<file path="src/rtl/regfile_wb_arbiter.sv">
// Purpose : write-back arbiter; merges ALU and mult/div results into one registered regfile write.
// Latency : ALU 1 cycle; mult/div >= 2 cycles via FIFO (1 cycle when WB_BYPASS_EN bypass applies).
// Backpr. : ALU always accepted (priority); md_ready = FIFO not full, FIFO drains only when ALU idle.
//
// Ports: clk/clr (sync active-high), alu_* result (no handshake), md_* valid/ready result,
//        wr_en/wr_addr/wr_data registered write, in_en one-hot decode, pend_cnt/busy FIFO status.
// Optional feature macro: WB_BYPASS_EN (direct mult/div write when FIFO empty and ALU idle).
module regfile_wb_arbiter #(
    parameter int DATA_W     = 32,
    parameter int ADDR_W     = 5,
    parameter int NREGS      = 32,
    parameter int FIFO_DEPTH = 4
) (
    input  logic                          clk,
    input  logic                          clr,
    input  logic                          alu_valid,
    input  logic [ADDR_W-1:0]             alu_addr,
    input  logic [DATA_W-1:0]             alu_data,
    input  logic                          md_valid,
    output logic                          md_ready,
    input  logic [ADDR_W-1:0]             md_addr,
    input  logic [DATA_W-1:0]             md_data,
    output logic                          wr_en,
    output logic [ADDR_W-1:0]             wr_addr,
    output logic [DATA_W-1:0]             wr_data,
    output logic [NREGS-1:0]              in_en,
    output logic [$clog2(FIFO_DEPTH):0]   pend_cnt,
    output logic                          busy
);
    localparam int PW = $clog2(FIFO_DEPTH);
    localparam int CW = PW + 1;

    logic [ADDR_W-1:0]     fa_q [FIFO_DEPTH];
    logic [ADDR_W-1:0]     fa_d [FIFO_DEPTH];
    logic [DATA_W-1:0]     fd_q [FIFO_DEPTH];
    logic [DATA_W-1:0]     fd_d [FIFO_DEPTH];
    logic [FIFO_DEPTH-1:0] live_q, live_d;
    logic [PW-1:0]         rd_ptr_q, rd_ptr_d, wr_ptr_q, wr_ptr_d;
    logic [CW-1:0]         cnt_q, cnt_d;
    logic                  wr_en_q, wr_en_d;
    logic [ADDR_W-1:0]     wr_addr_q, wr_addr_d;
    logic [DATA_W-1:0]     wr_data_q, wr_data_d;

    logic empty, full, bypass, push, pop;

    assign empty    = (cnt_q == '0);
    assign full     = (cnt_q == CW'(FIFO_DEPTH));
    assign md_ready = !full;

`ifdef WB_BYPASS_EN
    // Empty FIFO and idle ALU: the mult/div result goes straight to the write register.
    assign bypass = empty && !alu_valid && md_valid;
`else
    assign bypass = 1'b0;
`endif

    assign push = md_valid && !full && !bypass;
    // ALU owns the write port whenever it has a result, so the head waits.
    assign pop  = !alu_valid && !empty;

    // FIFO storage, squash and pointers
    always_comb begin
        fa_d     = fa_q;
        fd_d     = fd_q;
        live_d   = live_q;
        rd_ptr_d = rd_ptr_q;
        wr_ptr_d = wr_ptr_q;
        // An accepted ALU write is younger than anything buffered: older results to
        // the same register must not overwrite it later.
        for (int i = 0; i < FIFO_DEPTH; i++) begin
            if (alu_valid && (fa_q[i] == alu_addr)) begin
                live_d[i] = 1'b0;
            end
        end
        if (push) begin
            fa_d[wr_ptr_q]   = md_addr;
            fd_d[wr_ptr_q]   = md_data;
            live_d[wr_ptr_q] = !(alu_valid && (md_addr == alu_addr));
            wr_ptr_d         = wr_ptr_q + PW'(1);
        end
        if (pop) begin
            rd_ptr_d = rd_ptr_q + PW'(1);
        end
        cnt_d = cnt_q + {{PW{1'b0}}, push} - {{PW{1'b0}}, pop};
    end

    // Write-port selection: ALU > FIFO head > bypass
    always_comb begin
        wr_en_d   = 1'b0;
        wr_addr_d = wr_addr_q;
        wr_data_d = wr_data_q;
        if (alu_valid) begin
            wr_en_d   = (alu_addr != '0);
            wr_addr_d = alu_addr;
            wr_data_d = alu_data;
        end else if (!empty) begin
            // Dead or r0 entries still consume the slot but never strobe the regfile.
            wr_en_d   = live_q[rd_ptr_q] && (fa_q[rd_ptr_q] != '0);
            wr_addr_d = fa_q[rd_ptr_q];
            wr_data_d = fd_q[rd_ptr_q];
        end else if (bypass) begin
            wr_en_d   = (md_addr != '0);
            wr_addr_d = md_addr;
            wr_data_d = md_data;
        end
    end

    always_ff @(posedge clk) begin
        if (clr) begin
            for (int i = 0; i < FIFO_DEPTH; i++) begin
                fa_q[i] <= '0;
                fd_q[i] <= '0;
            end
            live_q    <= '0;
            rd_ptr_q  <= '0;
            wr_ptr_q  <= '0;
            cnt_q     <= '0;
            wr_en_q   <= 1'b0;
            wr_addr_q <= '0;
            wr_data_q <= '0;
        end else begin
            fa_q      <= fa_d;
            fd_q      <= fd_d;
            live_q    <= live_d;
            rd_ptr_q  <= rd_ptr_d;
            wr_ptr_q  <= wr_ptr_d;
            cnt_q     <= cnt_d;
            wr_en_q   <= wr_en_d;
            wr_addr_q <= wr_addr_d;
            wr_data_q <= wr_data_d;
        end
    end

    assign wr_en    = wr_en_q;
    assign wr_addr  = wr_addr_q;
    assign wr_data  = wr_data_q;
    assign in_en    = wr_en_q ? ({{(NREGS-1){1'b0}}, 1'b1} << wr_addr_q) : '0;
    assign pend_cnt = cnt_q;
    assign busy     = (cnt_q != '0);

endmodule

</file>
<file path="config.mk">
export PLATFORM = ihp-sg13g2
export DESIGN_NAME = regfile_wb_arbiter
export DESIGN_NICKNAME = d
export VERILOG_FILES = /design/src/rtl/regfile_wb_arbiter.sv
export SDC_FILE = /design/constraint.sdc
export NUM_CORES = 1
export LEC_CHECK = 0
export ABC_AREA = 1
export ABC_CLOCK_PERIOD_IN_PS = 2700
export BUFFER_PORTS_ARGS = -buffer_cell sg13g2_buf_4
export CORE_MARGIN = 20
export CORE_UTILIZATION = 50
export CTS_BUF_LIST = sg13g2_buf_4 sg13g2_buf_8
export DETAILED_ROUTE_END_ITERATION = 6
export GPL_TIMING_DRIVEN = 0
export PLACE_DENSITY = 0.68
export SYNTH_ARGS = -nofsm -noshare
export SYNTH_HDL_FRONTEND = slang
export SYNTH_SLANG_ARGS = --single-unit
export TNS_END_PERCENT = 100
</file>
<file path="constraint.sdc">
create_clock -name clk -period 2.7 [get_ports clk]
set_clock_uncertainty 0.05 [all_clocks]
set_input_delay 0.405 -clock clk [delete_from_list [all_inputs] [get_ports clk]]
set_output_delay 0.405 -clock clk [all_outputs]
set_load 0.005 [all_outputs]
</file>
==> qor.yml, run 1 <==
clock_tree:
  cts_buffers: 49
  ctsResizeCount: 0
  cts_hold_buf: 0
  cts_setup_buffers: 0
  clk_latency_ps: 310
  cts.clk_slew.worst_paths_ps: 30
  root_buffer: "buf_8"
  clock_path_buffers: 3
  cts.htree.levels: 5
  cts_tree: "built"
  cts_sinks: 197
worst_setup_path:
  r2r_start: "rd_ptr_q[0]"
  worstPathRequired_ps: 2840
  critPathMaxStageDelay_ps: 250
  crit_fanout: 8
  worstReg2RegEnd: "wr_data[26]"
  end_kind: "flop"
  ff2ff_path_depth: 12
  path_cells: "buf_4, buf_1, inv_1, buf_4, buf_1, buf_8, buf_1, nand2_1, a21oi_1, a22oi_1, o21ai_1, and2_1"
  path_class: "flop to flop"
  crit_buf_inv: 7
  r2r_setup_slack_ps: 800
  crit_slowest_cell: "buf_1"
  critPathMostFrequentCell: "buf_1"
  path_delay_family: "buffers and inverters"
  critPathArrivalTime_ps: 2040
  startpoint_type: "flop"
power:
  leakagePower_uw: 0.908
  vdd_drop_max_uv: 6170
  power_density_nw_per_um2: 353
min_path:
  hold_class: "primary input to flop"
  whs_endpoint: "wr_ptr_q[1]"
  worstHoldPathCells: 2
  hold_start: "clr"
run_status:
  status: "finished, violations left"
  violations: "fanout limit"
yosys:
  synth.most_common_cell: "a21oi_1"
  synthTopCellsByCount: "a21oi_1, o21ai_1, dfrbpq_1"
  yosys_warnings: 1
  avgSynthCellArea_um2: 15.2
  syn_inst: 1231
  synth_comb_area_leader: "compound AO/OA/AOI/OAI gates"
  synth_top_area_cell: "dfrbpq_1"
  synth_top_area_frac: 0.517
  synth.distinct_cells: 27
  synth-seq-area-share: 0.517
  synth_xor_area_frac: 0.00545
  synthMuxAreaShare: 0
  synth_area_um2: 18700
  yosys_register_bits: 197
  ys_top_cells_by_area: "dfrbpq_1, a21oi_1, o21ai_1"
  yosys.area_share.simple: 0.0973
  synth_compound_area_frac: 0.275
  synth_top_flop_cell: "dfrbpq_1"
timing:
  drv_fanout: 1
  final-setup-viol-count: 0
  timing.final.crit_share: 0.704
  rsz0062_at_grt: "no"
  tightestPinTransition_ps: 343
  slew-limit-headroom: 0.863
  max_freq_ghz: 0.526
  finalCriticalPeriod_ps: 1900
  hold_viol: 0
  tns_ps: 0
  slew_violations: 0
floorplan:
  coreArea_um2: 36500
  initial_core_util: 0.512
  num_tap_cells: 0
  die_x_um: 233
  io_pins: 153
  core.rowCount: 50
  die-height_um: 233
  dieArea_um2: 54400
place:
  gp_congestion: 0.546
  io_buffers: 145
  dp_cells: 1670
  place_hpwl_mm: 39.9
layout:
  syn_to_final_growth_pct: 29.1
  num-fill-cells: 1909
  instances_no_fill: 1724
  nets: 1799
  diodes: 0
  layout-drive-gt1-share: 0.153
route:
  drt_iter0_drc: 519
  remaining_drc_errors: 0
  vias_per_cell: 5.84
  highest_layer: "Metal5"
  routed_wl_mm: 49.2
  first_pass_iters: 4
  dr_wl_metal3_mm: 23.7
  vias: 10100
  ant_nets: 0
  wl_metal2_mm: 23.5
  wl_per_cell_um: 28.5
  route.metal4.wl_mm: 1.76
global_routing:
  grt_overflow: 0
  grt_pass1_vias: 10300
  grt_max_degree: 17
  grt_usage: 0.119
  antenna_found_initial: 0
  grt_pass1_wl_mm: 74.2
run:
  cap_viol_max_count: 0
==> per-stage QoR <==
| stage | instance area, µm² | power, µW | hold slack (ps) | setup WS (ps) | util |
|---|---|---|---|---|---|
| final | 24100 | 8500 | 209 | 799 | 0.660 |
| after detailed placement | 22900 | 6350 | 229 | 556 | 0.628 |
| after global routing | 24100 | 8840 | 183 | 682 | 0.660 |
| after CTS | 24100 | 8510 | 186 | 812 | 0.660 |
| after global placement | 22200 | 6190 | 226 | 1180 | 0.608 |
| after floorplan | 20100 | 5570 | 217 | 1490 | - |
==> cell type report <==
class / count / area [µm²] / area share
Tie cell: 197 / 1430 / 0.0594
Timing Repair Buffer: 243 / 2820 / 0.117
Buffer: 112 / 1170 / 0.0485
Inverter: 141 / 775 / 0.0322
Multi-Input combinational cell: 780 / 7060 / 0.293
Sequential cell: 197 / 9650 / 0.401
Clock inverter: 5 / 27.2 / 0.00113
Clock buffer: 49 / 1160 / 0.0480
==> cells in the final DEF (no fill, tap or decap), types with 14 or more instances in the layout <==
master / n
nand2_1: 87
inv_1: 144
nand3_1: 16
buf_2: 27
nand4_1: 14
and2_1: 33
nor3_1: 23
a22oi_1: 47
a21oi_1: 274
dfrbpq_1: 197
tiehi: 197
buf_8: 58
o21ai_1: 233
buf_1: 152
nor2_1: 25
buf_4: 167
==> routing by layer <==
layer	track usage	up-vias
Metal5	0.00184	-
Metal4	0.00273	16
Metal3	0.206	270
Metal2	0.274	4654
Metal1	-	5130
==> cell families (layout without fill, tap and decap cells) <==
kind of cell    Yosys count  after routing
compound gates          556            556
other cells               1            197
simple gates            217            217
buf+inv                 253            550
xor+xnor                  7              7
flops                   197            197
==> report_power, final <==
part | switching (µW) | total [µW] | internal, µW
sequential | 114 | 4570 | 4460
combinational | 1080 | 1760 | 676
clock | 836 | 2170 | 1340
total | 2030 | 8500 | 6470
==> worst reg2reg max path, stage by stage (launching register included) <==
cell and delay [ps]:
dfrbpq_1 170, buf_4 80, buf_1 160, inv_1 120, buf_4 130, buf_1 250
buf_8 150, buf_1 180, nand2_1 90, a21oi_1 120, a22oi_1 80, o21ai_1 100
and2_1 110
==> flip-flops by register name, summed over array words and instances, names as in the netlist <==
signal and flops:
fd_q 128, wr_data 32, fa_q 20, wr_addr 5
live_q 4, pend_cnt 3, rd_ptr_q 2, wr_ptr_q 2
wr_en 1
==> how the worst max path moves through the flow <==
stage	startpoint	end	slack (ps)	cells past startpoint
after floorplan	alu_addr[2]	live_q[3]	1490	6
after global placement	alu_valid	wr_data[31]	1180	6
after detailed placement	alu_valid	wr_data[28]	560	11
after CTS	rd_ptr_q[0]	wr_data[19]	810	12
after global routing	rd_ptr_q[0]	wr_data[19]	680	12
final	rd_ptr_q[0]	wr_data[26]	800	12
Note: power is estimated with default switching activity, not from simulation.
==> run 2: changes to the inputs <==
- ABC_CLOCK_PERIOD_IN_PS: 2700 -> 1600
- PLACE_DENSITY: 0.68 -> 0.71
- clock period: 2.7 -> 1.6 ns (I/O delays scaled with it)
==> qor.yml, run 2 (synthesis gave the netlist of run 1 again) <==
timing:
  drv_fanout: 1  # unchanged
  slew_violations: 0  # unchanged
  tightestPinTransition_ps: 346  # was 343 ps
  max_freq_ghz: 0.661
  final-setup-viol-count: 0  # unchanged
  whs_ps: 33.4  # was 209 ps
  finalCriticalPeriod_ps: 1510
  slew-limit-headroom: 0.862  # was 0.863
  hold_viol: 0  # unchanged
  setup_slack_ps: 86.9  # was 799 ps
  timing.final.crit_share: 0.946
worst_setup_path:
  worstPathRequired_ps: 1310  # was 2840 ps
  critPathMaxStageDelay_ps: 170  # was 250 ps
  path_delay_family: "buffers and inverters"  # unchanged
  end_kind: "output pin"  # was flop
  crit_buf_inv: 4  # was 7
  critPathMostFrequentCell: "buf_1"  # unchanged
  startpoint_type: "flop"  # unchanged
  crit_slowest_cell: "dfrbpq_1"  # was buf_1
  r2r_start: "rd_ptr_q[0]"  # unchanged
  path_cells: "buf_1, inv_2, nand3_1, buf_1, nor3_1, buf_4"  # was buf_4, buf_1, inv_1, buf_4, buf_1, buf_8, buf_1, nand2_1, a21oi_1, a22oi_1, o21ai_1, and2_1
  worstReg2RegEnd: "wr_data[21]"  # was wr_data[26]
  path_class: "flop to output pin"  # was flop to flop
  crit_fanout: 7  # was 8
  critPathArrivalTime_ps: 1220  # was 2040 ps
  r2r_setup_slack_ps: 90  # was 800 ps
  ff2ff_path_depth: 10  # was 12
power:
  leakagePower_uw: 0.905  # was 0.908 µW
  clockPowerShare: 0.255  # was 0.256
  switching_share: 0.240  # was 0.239
  internal_power_uw: 11000  # was 6470 µW
  power_frac_seq: 0.534  # was 0.538
  p_sw_uw: 3470  # was 2030 µW
  comb_power_share: 0.211  # was 0.207
  power_density_nw_per_um2: 595  # was 353 nW/µm²
  vdd_drop_max_uv: 17200  # was 6170 µV
place:
  place_hpwl_mm: 40.2  # was 39.9 mm
  io_buffers: 145  # unchanged
  pre_cts_ws_ps: -395  # was 556 ps
  gp_congestion: 0.558  # was 0.546
  dp_cells: 1670  # unchanged
  place_area_um2: 22900  # unchanged
layout:
  regMostFlops: "fd_q"  # unchanged
  final_cell_mix: "a21oi_1, o21ai_1, tiehi"  # was a21oi_1, o21ai_1, dfrbpq_1, tiehi, buf_4
  final_cell_area_um2: 24300  # was 24100 µm²
  diodes: 0  # unchanged
  largest_reg_flops: 128  # unchanged
  final_common_cell: "a21oi_1"  # unchanged
  syn_to_final_growth_pct: 30.2  # was 29.1%
  instances_no_fill: 1733  # was 1724
  layout-drive-gt1-share: 0.175  # was 0.153
  nets: 1808  # was 1799
clock_tree:
  cts_sinks: 197  # unchanged
  cts_hold_buf: 0  # unchanged
  cts_tree: "built"  # unchanged
  cts.htree.levels: 5  # unchanged
  cts_buffers: 49  # unchanged
  clock_path_buffers: 3  # unchanged
  clk_latency_ps: 310  # about the same
  cts.clk_slew.worst_paths_ps: 30  # about the same
  root_buffer: "buf_8"  # unchanged
route:
  vias_per_cell: 5.91  # was 5.84
  routed_wl_mm: 50.2  # was 49.2 mm
  drt_iter0_drc: 593  # was 519
  vias: 10200  # was 10100
  wl_per_cell_um: 28.9  # was 28.5 µm
  first_pass_iters: 4  # unchanged
  remaining_drc_errors: 0  # unchanged
  ant_nets: 0  # unchanged
global_routing:
  grt_max_degree: 17  # unchanged
  grt_overflow: 0  # unchanged
  grt.busiest_layer: "Metal2"  # unchanged
  grt_use_metal4: 0.00281  # was 0.00273
  use_metal3: 0.208  # was 0.206
  grtUsagemetal2: 0.285  # was 0.274
  grt_pass1_vias: 10400  # was 10300
  grt_pass1_wl_mm: 75.6  # was 74.2 mm
  antenna_found_initial: 0  # unchanged
  grt_usage: 0.122  # was 0.119
floorplan:
  die_x_um: 233  # unchanged
  num_tap_cells: 0  # unchanged
  dieArea_um2: 54400  # unchanged
  coreArea_um2: 36500  # unchanged
  core.rowCount: 50  # unchanged
  initial_core_util: 0.512  # unchanged
  io_pins: 153  # unchanged
  die-height_um: 233  # unchanged
min_path:
  worstHoldPathCells: 2  # unchanged
  hold_start: "clr"  # unchanged
  hold_class: "primary input to flop"  # unchanged
  whs_endpoint: "wr_ptr_q[1]"  # unchanged
run_status:
  status: "finished, violations left"  # unchanged
  violations: "fanout limit"  # unchanged
run:
  cap_viol_max_count: 0  # unchanged
## run 2: worst register-to-register path, stage by stage (launching register included)
cell and delay, ps:
dfrbpq_1 170, buf_4 90, buf_2 130, buf_2 120, buf_2 160, buf_2 150
buf_2 170, o21ai_1 90, a22oi_1 110, o21ai_1 80, and2_1 80
## run 2: power by group through the flow
stage	registers (µW)	clock network [µW]	logic, µW
floorplan	7730	0	1670
global placement	7760	0	2680
detailed placement	7770	0	2940
CTS	7720	3690	2990
global route	7750	3890	3370
finish	7720	3690	3060
## run 2: metal layers
layer / wire length [µm] / vias up / share of wire
Metal5: 96 / - / 0.0019
Metal4: 2430 / 16 / 0.048
Metal3: 23600 / 370 / 0.47
Metal2: 24100 / 4686 / 0.48
Metal1: - / 5162 / -
## run 2: area by class of cell
class,instances,area (µm²)
Fill cell,1885,12200
Sequential cell,197,9650
Multi-Input combinational cell,780,7070
Timing Repair Buffer,253,3000
Tie cell,197,1430
Buffer,111,1180
Clock buffer,49,1160
Inverter,141,784
Clock inverter,5,27.2
## run 2: per-stage QoR
step | power [µW] | util | setup TNS, ps
detailed placement | 10700 | 0.628 | -23260
global route | 15000 | 0.666 | -61.0
finish | 14500 | 0.666 | 0
global placement | 10400 | 0.608 | 0
floorplan | 9400 | - | 0
CTS | 14400 | 0.662 | 0
## run 2: how the worst max path moves through the flow
| stage | endpoint | startpoint | slack (ps) | cells past startpoint |
|---|---|---|---|---|
| after global placement | wr_data[31] | alu_valid | 250 | 6 |
| after detailed placement | wr_data[27] | alu_valid | -400 | 11 |
| after floorplan | fd_q[66] | pend_cnt[1] | 500 | 10 |
| final | in_en[11] | wr_addr[2] | 90 | 6 |
| after CTS | in_en[23] | wr_addr[4] | 1 | 5 |
| after global routing | in_en[11] | wr_addr[2] | -40 | 6 |
## run 2: what timing repair did
action,in CTS,in global routing
resized for setup,28,24
endpoints found under the setup margin,139,150
setup buffers,2,8
pin swaps,1,8
==> run 3: changes to the inputs <==
- REMOVE_ABC_BUFFERS: not set -> 1
==> qor.yml, run 3 (synthesis gave the netlist of run 1 again) <==
run_status:
  status: "finished, violations left"  # unchanged
  violations: "fanout limit"  # unchanged
layout:
  layout-drive-gt1-share: 0.165  # was 0.175
  fin_util: 0.651  # was 0.666
  regMostFlops: "fd_q"  # unchanged
  num-fill-cells: 1911  # was 1885
  final_cell_mix: "a21oi_1, o21ai_1, tiehi"  # unchanged
  diodes: 0  # unchanged
  final_common_cell: "a21oi_1"  # unchanged
  syn_to_final_growth_pct: 27.3  # was 30.2%
  largest_reg_flops: 128  # unchanged
  nets: 1758  # was 1808
route:
  wl_per_cell_um: 25.9  # was 28.9 µm
  drt_iter0_drc: 531  # was 593
  vias_per_cell: 5.80  # was 5.91
  dr_wl_metal3_mm: 20.5  # was 23.6 mm
  routed_wl_mm: 43.6  # was 50.2 mm
  first_pass_iters: 5  # was 4
  ant_nets: 0  # unchanged
  route.metal4.wl_mm: 1.20  # was 2.43 mm
  wl_metal2_mm: 21.9  # was 24.1 mm
  remaining_drc_errors: 0  # unchanged
  vias: 9759  # was 10200
worst_setup_path:
  end_kind: "flop"  # was output pin
  critPathLaunch: "pend_cnt[0]"  # was wr_addr[2]
  ff2ff_path_depth: 12  # was 10
  worstReg2RegEnd: "fd_q[18]"  # was wr_data[21]
  worstPathRequired_ps: 1730  # was 1310 ps
  startpoint_type: "flop"  # unchanged
  r2r_setup_slack_ps: 90  # about the same
  critPathArrivalTime_ps: 1640  # was 1220 ps
  crit_fanout: 8  # was 7
  path_class: "flop to flop"  # was flop to output pin
  r2r_start: "pend_cnt[0]"  # was rd_ptr_q[0]
clock_tree:
  cts_tree: "built"  # unchanged
  cts.htree.levels: 5  # unchanged
  cts_hold_buf: 0  # unchanged
  cts_sinks: 197  # unchanged
  clock_path_buffers: 3  # unchanged
  cts.clk_slew.worst_paths_ps: 30  # about the same
  clk_latency_ps: 300  # was 310 ps
  cts_buffers: 49  # unchanged
  root_buffer: "buf_8"  # unchanged
place:
  place_hpwl_mm: 33.8  # was 40.2 mm
  pre_cts_ws_ps: -647  # was -395 ps
  io_buffers: 152  # was 145
  gp_congestion: 0.556  # was 0.558
timing:
  slew-limit-headroom: 0.887  # was 0.862
  setup_slack_ps: 90.7  # was 86.9 ps
  rsz0062_at_grt: "yes"
  final-setup-viol-count: 0  # unchanged
  tightestPinTransition_ps: 284  # was 346 ps
  drv_fanout: 1  # unchanged
  max_freq_ghz: 0.663  # was 0.661 GHz
  hold_viol: 0  # unchanged
  slew_violations: 0  # unchanged
  timing.final.crit_share: 0.943  # was 0.946
  finalCriticalPeriod_ps: 1510  # about the same
power:
  power_density_nw_per_um2: 594  # was 595 nW/µm²
  vdd_drop_max_uv: 8640  # was 17200 µV
  leakagePower_uw: 0.927  # was 0.905 µW
floorplan:
  die_x_um: 233  # unchanged
  initial_core_util: 0.512  # unchanged
  io_pins: 153  # unchanged
  dieArea_um2: 54400  # unchanged
  die-height_um: 233  # unchanged
  core.rowCount: 50  # unchanged
  num_tap_cells: 0  # unchanged
  coreArea_um2: 36500  # unchanged
min_path:
  hold_class: "primary input to flop"  # unchanged
  whs_endpoint: "fd_q[15]"  # was wr_ptr_q[1]
  worstHoldPathCells: 3  # was 2
  hold_start: "md_data[15]"  # was clr
global_routing:
  antenna_found_initial: 0  # unchanged
  grt_pass1_wl_mm: 68.0  # was 75.6 mm
  grt_max_degree: 17  # unchanged
  grt_usage: 0.106  # was 0.122
  grt_overflow: 0  # unchanged
  grt_pass1_vias: 10100  # was 10400
run:
  cap_viol_max_count: 0  # unchanged
-- run 3: cell type report --
class                      instances  area (µm²)  area share
clock buffer                      49        1160      0.0487
tie                              197        1430      0.0602
inverter                         141         775      0.0326
multi-input combinational        780        7060       0.297
timing repair buffer             314        3640       0.153
sequential                       197        9660       0.407
clock inverter                     5        27.2     0.00115
-- run 3: repair_timing --
item | 4_1_cts | 5_1_grt
endpoints found under the hold margin | 0 | 0
resized for setup | 47 | 35
setup endpoints to repair | 95 | 96
setup buffers | 4 | 5
pin swaps | 1 | 3
-- run 3: power by group --
part	switching (µW)	internal, µW
clock	1390	2250
sequential	215	7530
combinational	1650	1060
total	3260	10800
-- run 3: worst max-delay path by stage --
stage | to | slack [ps] | depth (start not counted)
2_1_floorplan | wr_en | -1170 | 7
6_report | fd_q[18] | 90 | 12
4_1_cts | wr_en | 7 | 11
3_3_place_gp | wr_en | -2950 | 7
5_1_grt | fd_q[18] | -10 | 12
3_5_place_dp | fd_q[18] | -650 | 14
-- run 3: worst max-delay path, cell delays in order, from the launching register on --
cell and delay, ps:
dfrbpq_1 210, nor2_2 80, nand2_2 50, nand2_2 100
nor2_2 130, nand2_2 100, inv_4 50, buf_8 90
buf_4 120, buf_4 130, buf_4 120, o21ai_1 70
a21oi_1 80
-- run 3: metal layers --
metal,up-vias,part of all wire,global-route usage
Metal1,5050,-,-
Metal2,4491,0.50,0.250
Metal3,218,0.47,0.180
Metal4,0,0.028,0.00112
Metal5,-,0,0
-- run 3: stage by stage --
step	TNS (ps)	area, µm²	instances	hold slack [ps]	power (µW)
after floorplan	-164400	18900	1315	218	9170
after global placement	-434530	21100	1467	227	10200
after detailed placement	-23570	22300	1623	229	10300
after CTS	0	23600	1678	47.6	14100
after global routing	-29.7	23700	1683	46.6	14700
final	0	23700	1683	71.5	14100
